==> config.mk <==
export PLATFORM = asap7
export DESIGN_NAME = multicycle_ctrl
export DESIGN_NICKNAME = d
export VERILOG_FILES = /design/src/rtl/multicycle_ctrl.sv
export SDC_FILE = /design/constraint.sdc
export NUM_CORES = 1
export LEC_CHECK = 0
export ABC_AREA = 1
export BUFFER_PORTS_ARGS = -buffer_cell BUFx2_ASAP7_75t_R
export CORE_AREA = 1 1 5.8 9.5
export CORNER = TC
export CTS_CLUSTER_DIAMETER = 50
export CTS_CLUSTER_SIZE = 16
export DETAILED_ROUTE_END_ITERATION = 7
export DIE_AREA = 0 0 6.8 10.5
export PLACE_DENSITY_LB_ADDON = 0.25
export SLEW_MARGIN = 40
export SYNTH_ARGS = -nofsm -noshare
export SYNTH_HDL_FRONTEND = slang
export SYNTH_SLANG_ARGS = --single-unit
==> constraint.sdc <==
# times in ps, capacitances in fF
create_clock -name Clk -period 320 [get_ports Clk]
set_input_delay 16 -clock Clk [delete_from_list [all_inputs] [get_ports Clk]]
set_output_delay 16 -clock Clk [all_outputs]
set_load 0.5 [all_outputs]
==> src/rtl/multicycle_ctrl.sv <==
// Moore sequencer for the multi-cycle MIPS datapath: IF/ID/EX/MEM/WB with illegal-op and MEM timeout traps.
// Optional performance counters (CycleCnt, InstCnt) are built when MC_PERF_CNT_EN is defined.
module multicycle_ctrl #(
  parameter int unsigned MEM_TIMEOUT = 15
) (
  input  logic        Clk,
  input  logic        Reset,
  input  logic [5:0]  OP,
  input  logic [5:0]  func,
  input  logic        Zero,
  input  logic        Overflow,
  input  logic        MemReady,
  output logic        PCWr,
  output logic [1:0]  PCSrc,
  output logic        IRWr,
  output logic        RegWr,
  output logic        RegDst,
  output logic        ALUSrc,
  output logic        MemtoReg,
  output logic        MemRd,
  output logic        MemWr,
  output logic        ExtOp,
  output logic [2:0]  ALUctr,
  output logic        Err,
`ifdef MC_PERF_CNT_EN
  output logic [31:0] CycleCnt,
  output logic [31:0] InstCnt,
`endif
  output logic [2:0]  State
);

  localparam int unsigned CNT_W = 8;

  localparam logic [2:0] ALU_ADD = 3'b000;
  localparam logic [2:0] ALU_SUB = 3'b001;
  localparam logic [2:0] ALU_AND = 3'b010;
  localparam logic [2:0] ALU_OR  = 3'b011;
  localparam logic [2:0] ALU_SLT = 3'b100;

  localparam logic [1:0] PC_SEQ = 2'b00;
  localparam logic [1:0] PC_BR  = 2'b01;
  localparam logic [1:0] PC_JMP = 2'b10;

  typedef enum logic [2:0] {
    S_IF  = 3'd0,
    S_ID  = 3'd1,
    S_EX  = 3'd2,
    S_MEM = 3'd3,
    S_WB  = 3'd4,
    S_ERR = 3'd7
  } state_e;

  typedef enum logic [3:0] {
    C_ADD, C_SUB, C_AND, C_OR, C_SLT,
    C_ADDI, C_ORI, C_LW, C_SW, C_BEQ, C_J, C_ILL
  } cls_e;

  state_e           state_q, state_d;
  cls_e             cls_q, cls_d, dec_cls;
  logic             ov_q, ov_d;
  logic [CNT_W-1:0] cnt_q, cnt_d;
  logic             is_rtype;

  // Instruction class decode; only consumed while in ID
  always_comb begin
    dec_cls = C_ILL;
    case (OP)
      6'b000000: begin
        case (func)
          6'b100000: dec_cls = C_ADD;
          6'b100010: dec_cls = C_SUB;
          6'b100100: dec_cls = C_AND;
          6'b100101: dec_cls = C_OR;
          6'b101010: dec_cls = C_SLT;
          default:   dec_cls = C_ILL;
        endcase
      end
      6'b001000: dec_cls = C_ADDI;
      6'b001101: dec_cls = C_ORI;
      6'b100011: dec_cls = C_LW;
      6'b101011: dec_cls = C_SW;
      6'b000100: dec_cls = C_BEQ;
      6'b000010: dec_cls = C_J;
      default:   dec_cls = C_ILL;
    endcase
  end

  assign is_rtype = (cls_q == C_ADD) || (cls_q == C_SUB) || (cls_q == C_AND) ||
                    (cls_q == C_OR)  || (cls_q == C_SLT);

  always_ff @(posedge Clk) begin
    if (Reset) begin
      state_q <= S_IF;
      cls_q   <= C_ADD;
      ov_q    <= 1'b0;
      cnt_q   <= '0;
    end else begin
      state_q <= state_d;
      cls_q   <= cls_d;
      ov_q    <= ov_d;
      cnt_q   <= cnt_d;
    end
  end

  // Next-state and Moore outputs (PCWr follows Zero combinationally for beq)
  always_comb begin
    state_d  = state_q;
    cls_d    = cls_q;
    ov_d     = ov_q;
    cnt_d    = cnt_q;
    PCWr     = 1'b0;
    PCSrc    = PC_SEQ;
    IRWr     = 1'b0;
    RegWr    = 1'b0;
    RegDst   = 1'b0;
    ALUSrc   = 1'b0;
    MemtoReg = 1'b0;
    MemRd    = 1'b0;
    MemWr    = 1'b0;
    ExtOp    = 1'b0;
    ALUctr   = ALU_ADD;
    case (state_q)
      S_IF: begin
        IRWr    = 1'b1;
        PCWr    = 1'b1;
        state_d = S_ID;
      end
      S_ID: begin
        cls_d   = dec_cls;
        state_d = (dec_cls == C_ILL) ? S_ERR : S_EX;
      end
      S_EX: begin
        ov_d    = Overflow;
        cnt_d   = '0;
        state_d = S_WB;
        case (cls_q)
          C_SUB: ALUctr = ALU_SUB;
          C_AND: ALUctr = ALU_AND;
          C_OR:  ALUctr = ALU_OR;
          C_SLT: ALUctr = ALU_SLT;
          C_ADDI: begin
            ExtOp  = 1'b1;
            ALUSrc = 1'b1;
          end
          C_LW, C_SW: begin
            ExtOp   = 1'b1;
            ALUSrc  = 1'b1;
            state_d = S_MEM;
          end
          C_ORI: begin
            ALUSrc = 1'b1;
            ALUctr = ALU_OR;
          end
          C_BEQ: begin
            ALUctr  = ALU_SUB;
            PCSrc   = PC_BR;
            PCWr    = Zero;
            state_d = S_IF;
          end
          C_J: begin
            PCSrc   = PC_JMP;
            PCWr    = 1'b1;
            state_d = S_IF;
          end
          default: ;
        endcase
      end
      S_MEM: begin
        MemRd = (cls_q == C_LW);
        MemWr = (cls_q == C_SW);
        if (MemReady) begin
          state_d = (cls_q == C_LW) ? S_WB : S_IF;
        end else begin
          cnt_d = cnt_q + CNT_W'(1);
          if (cnt_q == CNT_W'(MEM_TIMEOUT - 1)) state_d = S_ERR;
        end
      end
      S_WB: begin
        RegWr    = ~ov_q;
        RegDst   = is_rtype;
        MemtoReg = (cls_q == C_LW);
        state_d  = S_IF;
      end
      S_ERR:   state_d = S_ERR;
      default: state_d = S_ERR;
    endcase
  end

  assign Err   = (state_q == S_ERR);
  assign State = state_q;

`ifdef MC_PERF_CNT_EN
  logic [31:0] cyc_q, inst_q;
  logic        retire;

  assign retire = (state_d == S_IF) &&
                  ((state_q == S_EX) || (state_q == S_MEM) || (state_q == S_WB));

  always_ff @(posedge Clk) begin
    if (Reset) begin
      cyc_q  <= '0;
      inst_q <= '0;
    end else begin
      if (state_q != S_ERR) cyc_q <= cyc_q + 32'd1;
      if (retire)           inst_q <= inst_q + 32'd1;
    end
  end

  assign CycleCnt = cyc_q;
  assign InstCnt  = inst_q;
`endif

endmodule

; Word level (Yosys, flattened, before mapping)
; Index checks and enable logic that the tools add are counted.
[totals]
register_bits = 16
out_inout_bits = 18
elab_cells = 77
in_bits = 17
[op_classes]
addsub = 1
mux = 26
n_reduce_logical = 15
n_eq_ne = 30
n_bitwise = 1
[op_table]
columns = operator, n
row1 = == test 6 bit (second input constant), 7
row2 = case mux 4 bit (7 select lines), 1
row3 = case mux 4 bit (5 select lines), 1
row4 = == test 4 x 3 -> 1 bit (second input constant), 4
row5 = == test 4 bit (second input constant), 4
row6 = case mux 8 bit (2 select lines), 1
row7 = 2-to-1 mux 3 bit, 5
row8 = case mux 3 bit (5 select lines), 1
row9 = == test 6 x 4 -> 1 bit (second input constant), 2
row10 = case mux 3 bit (4 select lines), 1
row11 = 2-to-1 mux 1 bit, 10
row12 = adder 8 x 1 -> 8 bit (second input constant), 1
row13 = == test 4 x 2 -> 1 bit (second input constant), 2
row14 = == test 8 x 4 -> 1 bit (second input constant), 1
row15 = 2-to-1 mux 8 bit, 1
row16 = OR reduction 2 bit, 4
row17 = == test 3 x 2 -> 1 bit (second input constant), 2
row18 = == test 3 bit (second input constant), 2
row19 = == test 6 x 2 -> 1 bit (second input constant), 1
row20 = == test 6 x 3 -> 1 bit (second input constant), 1
row21 = logical NOT 6 bit, 1
row22 = case mux 3 bit (2 select lines), 1
row23 = == test 4 x 1 -> 1 bit (second input constant), 1
row24 = logical NOT 4 bit, 1
row25 = other kinds (13), 17

; Depth between registers and ports, before layout
; Gate-level depths: netlist of run 1.
[depth]
depth_word = 6
depth_mapped = 9
ltp_nobuf = 8

; Least setup slack after synthesis of run 1
; OpenSTA, ideal clock, no wires.
[synth_path]
kind = flip-flop to flip-flop
start = register state_q[1], in the netlist State[1]
end = register cnt_q[5]
t_arrival_ps = 225.0
required_time_ps = 298.8
path_stages_with_launch = 9
setup_ps = 21.2
path_slack_ps = 73.8
path_cell_list = DFFHQNx1 -> INVx3 -> AND3x1 -> BUFx6f -> INVx4 -> NAND2x2 -> INVx3 -> OR3x1 -> AOI21x1
[synth_via]
elab_chain_cells = 3
[synth_rtl]
columns = item, line_no
row1 = start: declaration, 58  ; state_e state_q, state_d;
row2 = start signal: assignment, 98  ; state_q <= state_d;
row3 = == test 3 x 2 -> 1 bit, 122  ; case (state_q)
row4 = inequality test 2 bit (no source line) / nonzero test 2 bit (equally long branches), -
row5 = AND reduction 2 bit (no source line), -
row6 = end signal: assignment, 101  ; cnt_q <= cnt_d;
row7 = end: declaration, 61  ; logic [CNT_W-1:0] cnt_q, cnt_d;
; Several ways; a longest one is shown, not always the timed one.
; A chain may end at the register's enable or synchronous reset.

; Final worst setup path of run 1
[layout_path]
start = register state_q[2], in the netlist State[2]
end = output PCWr
[layout_via]
elab_chain_cells = 2
[layout_rtl]
columns = item, line_no
row1 = == test 3 x 2 -> 1 bit / logical NOT 3 bit (equally long branches), 122
row2 = case mux 1 bit (2 select lines) (*), 122
row3 = end: declaration, 13  ; output logic PCWr,
; Every way passes the cells marked *; elsewhere a longest branch is shown, timed or not.

==> out/qor.yml, run 1 <==
run_status:
  run_status: "complete, no violations"
global_routing:
  global_route.overflow_total: 0
  grt_start_max_net_pins: 9
  vias_in_the_first_global_route: 1632
  grt_first_pass_wirelength_microns: 632
  groute.usage.overall: 0.0676
sta:
  fmax_ghz: 3.34
  count_of_final_hold_check_violations: 0
  slew_violations: 0
  post-route-min-period_ps: 300
  finalCritPeriodShare: 0.937
  tightest_slew_ps: 81.9
  slew_headroom: 0.744
  finalClockSkew_ps: 4.40
  fin_ws_ps: 20.3
  setup_violations: 0
  rsz0062_at_grt: "no"
  tns_ps: 0
final_layout:
  layout_common_cells: "BUFx2_ASAP7_75t_R (38), NAND2x1_ASAP7_75t_R (28), INVx1_ASAP7_75t_R (25), NOR2x1_ASAP7_75t_R (25)"
  layout.filler_cells: 239
  fin_cells: 292
  postLayoutCoreUtil: 0.636
  layout.cell_area.non_filler_sq_um: 25.3
  seq_area_sq_um: 4.67
  layout.nets: 249
  multi_input_comb_area_sq_um: 14.5
  area_delta_synth_final_pct: 20.1
  mostFrequentLayoutCell: "BUFx2_ASAP7_75t_R"
  post_route_cells_drive_above_1_share: 0.339
  count_of_antenna_diodes_in_the_layout: 0
critical_path:
  worst_ep_arrival_time_ps: 284
  worstSetupEndpointType: "output pin"
  worstPathMaxFanout: 7
  setup.worst_path.class: "register to output pin"
  setup.worst_path.start_class: "register"
  cp_data_required_time_ps: 304
power:
  power.share.switching: 0.432
  p_sw_w: 0.000132
  pwr-share-clk: 0.090
  power.density_nw_per_um2: 12000
  share_seq_of_total_power: 0.351
  irDropWorstVdd_v: 0.00566
  power.leakage_nw: 21.9
  power.share.combinational: 0.559
  cell_internal_pwr_w: 0.000173
min_path:
  hold_removal_path_class: "input port to register"
placement:
  place_ws_ps: 55.2
  placed_cells_incl_taps: 288
  gpl_wtd_cong: 0.517
  port_buffers: 34
  dp_hpwl_microns: 331
  detailed_place.area_sq_um: 25.0
floorplan:
  chipWidth_microns: 6.80
  dieArea_sq_um: 71.4
  core_area_sq_um: 39.8
  initial_core_util: 0.530
  design.portCount: 35
  die_height_microns: 10.5
  row_count: 31
detailed_routing:
  final_routed_wire_length_divided_by_cell_count_microns: 1.25
  drt_iter0_markers: 29
  ant_nets: 0
  drcViolationCount: 0
  route.vias.total: 1606
  firstDrtPassIters: 2
  detail_route.wirelength_microns: 366
  drt-vias-per-instance: 5.50
cts:
  clock_sinks: 16
  worst_skew_pair.late_latency_ps: 44
  clock_transition_at_the_register_clock_pins_on_the_worst_setup_and_hold_paths_after_cts_ps: 29
  cts_setup_buffers: 0
  cts-buffers-inserted: 3
  cts_resized: 0
  cts_buffer_depth: 2
  cts_tree: "done"
  clock-root-buffer: "BUFx2_ASAP7_75t_R"
  postCtsHoldBufs: 1
  clock_tree.htree_level_count: 1
logic_synthesis:
  syn_inst: 195
  synth_nets: 212
  synthesis.yosys.warnings: 1
  synthDistinctLibCells: 29
  synth_area_sq_um: 21.1
  ys_seq_elements: 16
  synthesis.area_per_instance_sq_um: 0.108
  synth_seq_area_share: 0.221
flow_run:
  cap_viol_max_count: 0
worst paths after layout:
path                  from       end  slack [ps]  cells past startpoint
setup / recovery  State[2]      PCWr          20                      5
hold / removal    Overflow      ov_q           1                      2
setup reg to reg  State[2]  cnt_q[5]          56                      6
hold reg to reg   cnt_q[1]  cnt_q[1]          72                      2
kinds of logic (layout without fill, tap and decap cells):
| group | Yosys count | in the layout | synth area share |
|---|---|---|---|
| xor+xnor | 2 | 2 | 0.0152 |
| simple gates | 107 | 107 | 0.490 |
| compound gates | 36 | 36 | 0.181 |
| flops | 16 | 16 | 0.221 |
| buf+inv | 34 | 69 | 0.0920 |
sequential cells by signal (all words and copies together) (netlist names):
| register | count |
|---|---|
| cnt_q | 8 |
| cls_q | 4 |
| State | 3 |
| ov_q | 1 |
layer usage:
| layer | track usage | routed length, microns | vias to the layer above |
|---|---|---|---|
| M1 | - | - | 701 |
| M5 | 0.0201 | 10 | 0 |
| M4 | 0.0248 | 32 | 13 |
| M6 | 0 | 0 | 0 |
| M2 | 0.114 | 110 | 838 |
| M3 | 0.162 | 212 | 54 |
| M7 | 0 | 0 | - |
power groups by stage:
stage | logic, W | registers, W | clock network (W)
after floorplan | 0.000149 | 0.000103 | 0
after global placement | 0.000170 | 0.000109 | 0
after detailed placement | 0.000170 | 0.000109 | 0
after CTS | 0.000171 | 0.000107 | 0.0000274
after global routing | 0.000179 | 0.000108 | 0.0000290
final | 0.000170 | 0.000107 | 0.0000273
critical path: stages (launching register included):
cell and delay (ps):
DFFHQNx1_ASAP7_75t_R 88, AND3x1_ASAP7_75t_R 48, BUFx3_ASAP7_75t_R 30, AND3x1_ASAP7_75t_R 29, AO221x2_ASAP7_75t_R 28, BUFx2_ASAP7_75t_R 18
synth_stat cells:
cell / n / area [sq um]
NAND3x1_ASAP7_75t_R: 7 / 1.12
BUFx2_ASAP7_75t_R: 2 / 0.146
AO21x1_ASAP7_75t_R: 10 / 0.875
NAND2x1_ASAP7_75t_R: 28 / 2.45
NOR2x1_ASAP7_75t_R: 25 / 2.19
BUFx6f_ASAP7_75t_R: 2 / 0.292
AO21x2_ASAP7_75t_R: 1 / 0.102
OR4x1_ASAP7_75t_R: 1 / 0.102
AO221x2_ASAP7_75t_R: 1 / 0.160
AOI21x1_ASAP7_75t_R: 9 / 1.05
NAND2x2_ASAP7_75t_R: 2 / 0.292
XOR2x2_ASAP7_75t_R: 2 / 0.321
OR2x2_ASAP7_75t_R: 3 / 0.262
INVx6_ASAP7_75t_R: 1 / 0.117
INVx3_ASAP7_75t_R: 2 / 0.146
AND3x1_ASAP7_75t_R: 16 / 1.40
DFFHQNx1_ASAP7_75t_R: 16 / 4.67
OR4x2_ASAP7_75t_R: 1 / 0.117
NOR3x1_ASAP7_75t_R: 2 / 0.321
OAI21x1_ASAP7_75t_R: 5 / 0.583
AND4x1_ASAP7_75t_R: 3 / 0.306
OR3x1_ASAP7_75t_R: 5 / 0.437
OA211x2_ASAP7_75t_R: 2 / 0.233
INVx1_ASAP7_75t_R: 25 / 1.09
OA21x2_ASAP7_75t_R: 8 / 0.816
INVx4_ASAP7_75t_R: 1 / 0.0875
NOR2x2_ASAP7_75t_R: 2 / 0.292
INVx2_ASAP7_75t_R: 1 / 0.0583
AND2x2_ASAP7_75t_R: 12 / 1.05
area by class of cell:
cell class / count / share of cell area
inverter: 30 / 0.0593
sequential: 16 / 0.184
multi-input combinational: 145 / 0.572
tap: 62 / 0.0714
clock buffer: 3 / 0.00864
timing repair buffer: 36 / 0.104
through the flow:
step           hold slack [ps]  power (W)
2_1_floorplan             35.4   0.000251
3_3_place_gp              44.1   0.000280
3_5_place_dp              44.9   0.000280
4_1_cts                   2.37   0.000305
5_1_grt                  0.644   0.000316
6_report                  1.27   0.000305
Power figures use the tool's default switching activity.
==> run 2, diff against run 1 <==
--- a/config.mk
+++ b/config.mk
@@ -13,6 +13,7 @@
 export CTS_CLUSTER_SIZE = 16
 export DETAILED_ROUTE_END_ITERATION = 7
 export DIE_AREA = 0 0 6.8 10.5
+export MAX_ROUTING_LAYER = M5
 export PLACE_DENSITY_LB_ADDON = 0.25
 export SLEW_MARGIN = 40
 export SYNTH_ARGS = -nofsm -noshare
==> out/qor.yml, run 2 (synthesized netlist as in run 1, its figures left out) <==
cts:
  worst_skew_pair.late_latency_ps: 45
  clock_tree.htree_level_count: 1
  cts_resized: 0
  cts_setup_buffers: 0
  cts-buffers-inserted: 3
  clock-root-buffer: "BUFx2_ASAP7_75t_R"
  cts_buffer_depth: 2
  clock_sinks: 16
  postCtsHoldBufs: 1
  cts_tree: "done"
  clock_transition_at_the_register_clock_pins_on_the_worst_setup_and_hold_paths_after_cts_ps: 29
sta:
  post-route-min-period_ps: 302
  slew_headroom: 0.748
  tns_ps: 0
  slew_violations: 0
  finalClockSkew_ps: 3.54
  fmax_ghz: 3.31
  rsz0062_at_grt: "no"
  tightest_slew_ps: 80.7
  finalCritPeriodShare: 0.943
  count_of_final_hold_check_violations: 0
  setup_violations: 0
  fin_ws_ps: 18.1
critical_path:
  worstSetupEndpointType: "output pin"
  cp_data_required_time_ps: 304
  worst-r2r-setup-slack_ps: 55
  worstPathMaxFanout: 7
  crit-reg2reg-capture: "cnt_q[4]"
  reg2regPathDepth: 7
  setup.worst_path.start_class: "register"
  worst_ep_arrival_time_ps: 286
  crit-reg2reg-launch: "State[2]"
  setup.worst_path.class: "register to output pin"
min_path:
  hp-start: "Reset"
  worst_hold_path.num_cells: 3
  hold_removal_path_class: "input port to register"
  destination_of_the_worst_hold_path: "cnt_q[7]"
run_status:
  run_status: "complete, no violations"
detailed_routing:
  drt-vias-per-instance: 5.45
  ant_nets: 0
  detail_route.wirelength_microns: 359
  final_routed_wire_length_divided_by_cell_count_microns: 1.22
  firstDrtPassIters: 2
  drcViolationCount: 0
  route.vias.total: 1601
  drt_iter0_markers: 28
placement:
  dp_hpwl_microns: 325
  placed_cells_incl_taps: 288
  gpl_wtd_cong: 0.562
  place_ws_ps: 55.0
  port_buffers: 34
final_layout:
  post_route_cells_drive_above_1_share: 0.345
  mostFrequentLayoutCell: "BUFx2_ASAP7_75t_R"
  largest_reg_flops: 8
  layout.nets: 250
  fin_cells: 294
  count_of_antenna_diodes_in_the_layout: 0
  area_delta_synth_final_pct: 21.0
  layout_common_cells: "BUFx2_ASAP7_75t_R (39), NAND2x1_ASAP7_75t_R (28), INVx1_ASAP7_75t_R (25), NOR2x1_ASAP7_75t_R (25)"
  register_containing_the_most_flip_flops_in_the_final_layout: "cnt_q"
  postLayoutCoreUtil: 0.641
  layout.filler_cells: 230
power:
  power.density_nw_per_um2: 12200
  irDropWorstVdd_v: 0.00726
  power.leakage_nw: 22.1
floorplan:
  core_area_sq_um: 39.8
  dieArea_sq_um: 71.4
  initial_core_util: 0.530
  row_count: 31
  die_height_microns: 10.5
  design.portCount: 35
  chipWidth_microns: 6.80
flow_run:
  cap_viol_max_count: 0
global_routing:
  global_route.overflow_total: 0
  grt_first_pass_wirelength_microns: 613
  groute.usage.overall: 0.0863
  vias_in_the_first_global_route: 1619
  grt_start_max_net_pins: 10
## run 2: per-stage QoR
step	cell area (sq um)	total power [W]	hold WS, ps
final	25.5	0.000310	7.33
after floorplan	21.1	0.000251	35.4
after detailed placement	25.0	0.000280	44.8
after global placement	25.0	0.000280	44.1
after CTS	25.4	0.000312	0.137
after global routing	25.5	0.000323	7.84
## run 2: critical path: stages (launching register included)
cell and delay, ps:
DFFHQNx1_ASAP7_75t_R 88, AND3x1_ASAP7_75t_R 48, BUFx3_ASAP7_75t_R 30, AND3x1_ASAP7_75t_R 29
AO221x2_ASAP7_75t_R 28, BUFx2_ASAP7_75t_R 18
## run 2: how the worst max path moves through the flow
stage	slack, ps	to	cells after the start	start
final	18	PCWr	5	State[2]
after global routing	13	PCWr	5	State[2]
after CTS	18	PCWr	5	State[2]
after detailed placement	55	cnt_q[4]	7	State[2]
after global placement	58	cnt_q[4]	7	State[2]
after floorplan	74	cnt_q[5]	8	State[1]
## run 2: metal layers
layer  GRT usage  up-vias  routed length (microns)
M1             -      704                        -
M3         0.153       50                      206
M4        0.0180       14                       22
M2         0.117      833                      118
M6             -        0                        0
M5        0.0282        0                       12
M7             -        -                        0
## run 2: power by group
part	total, W	internal (W)	switching [W]
combinational	0.000169	0.0000797	0.0000896
clock	0.0000344	0.0000154	0.0000190
sequential	0.000107	0.0000838	0.0000230
## run 2: final cells by class
type,instances,area (sq um),share of cell area
well taps,62,1.81,0.0709
repair buffers,37,2.71,0.106
flip-flops and latches,16,4.67,0.183
clock buffers,4,0.335,0.0132
multi-input cells,145,14.5,0.568
inverters,30,1.50,0.0589
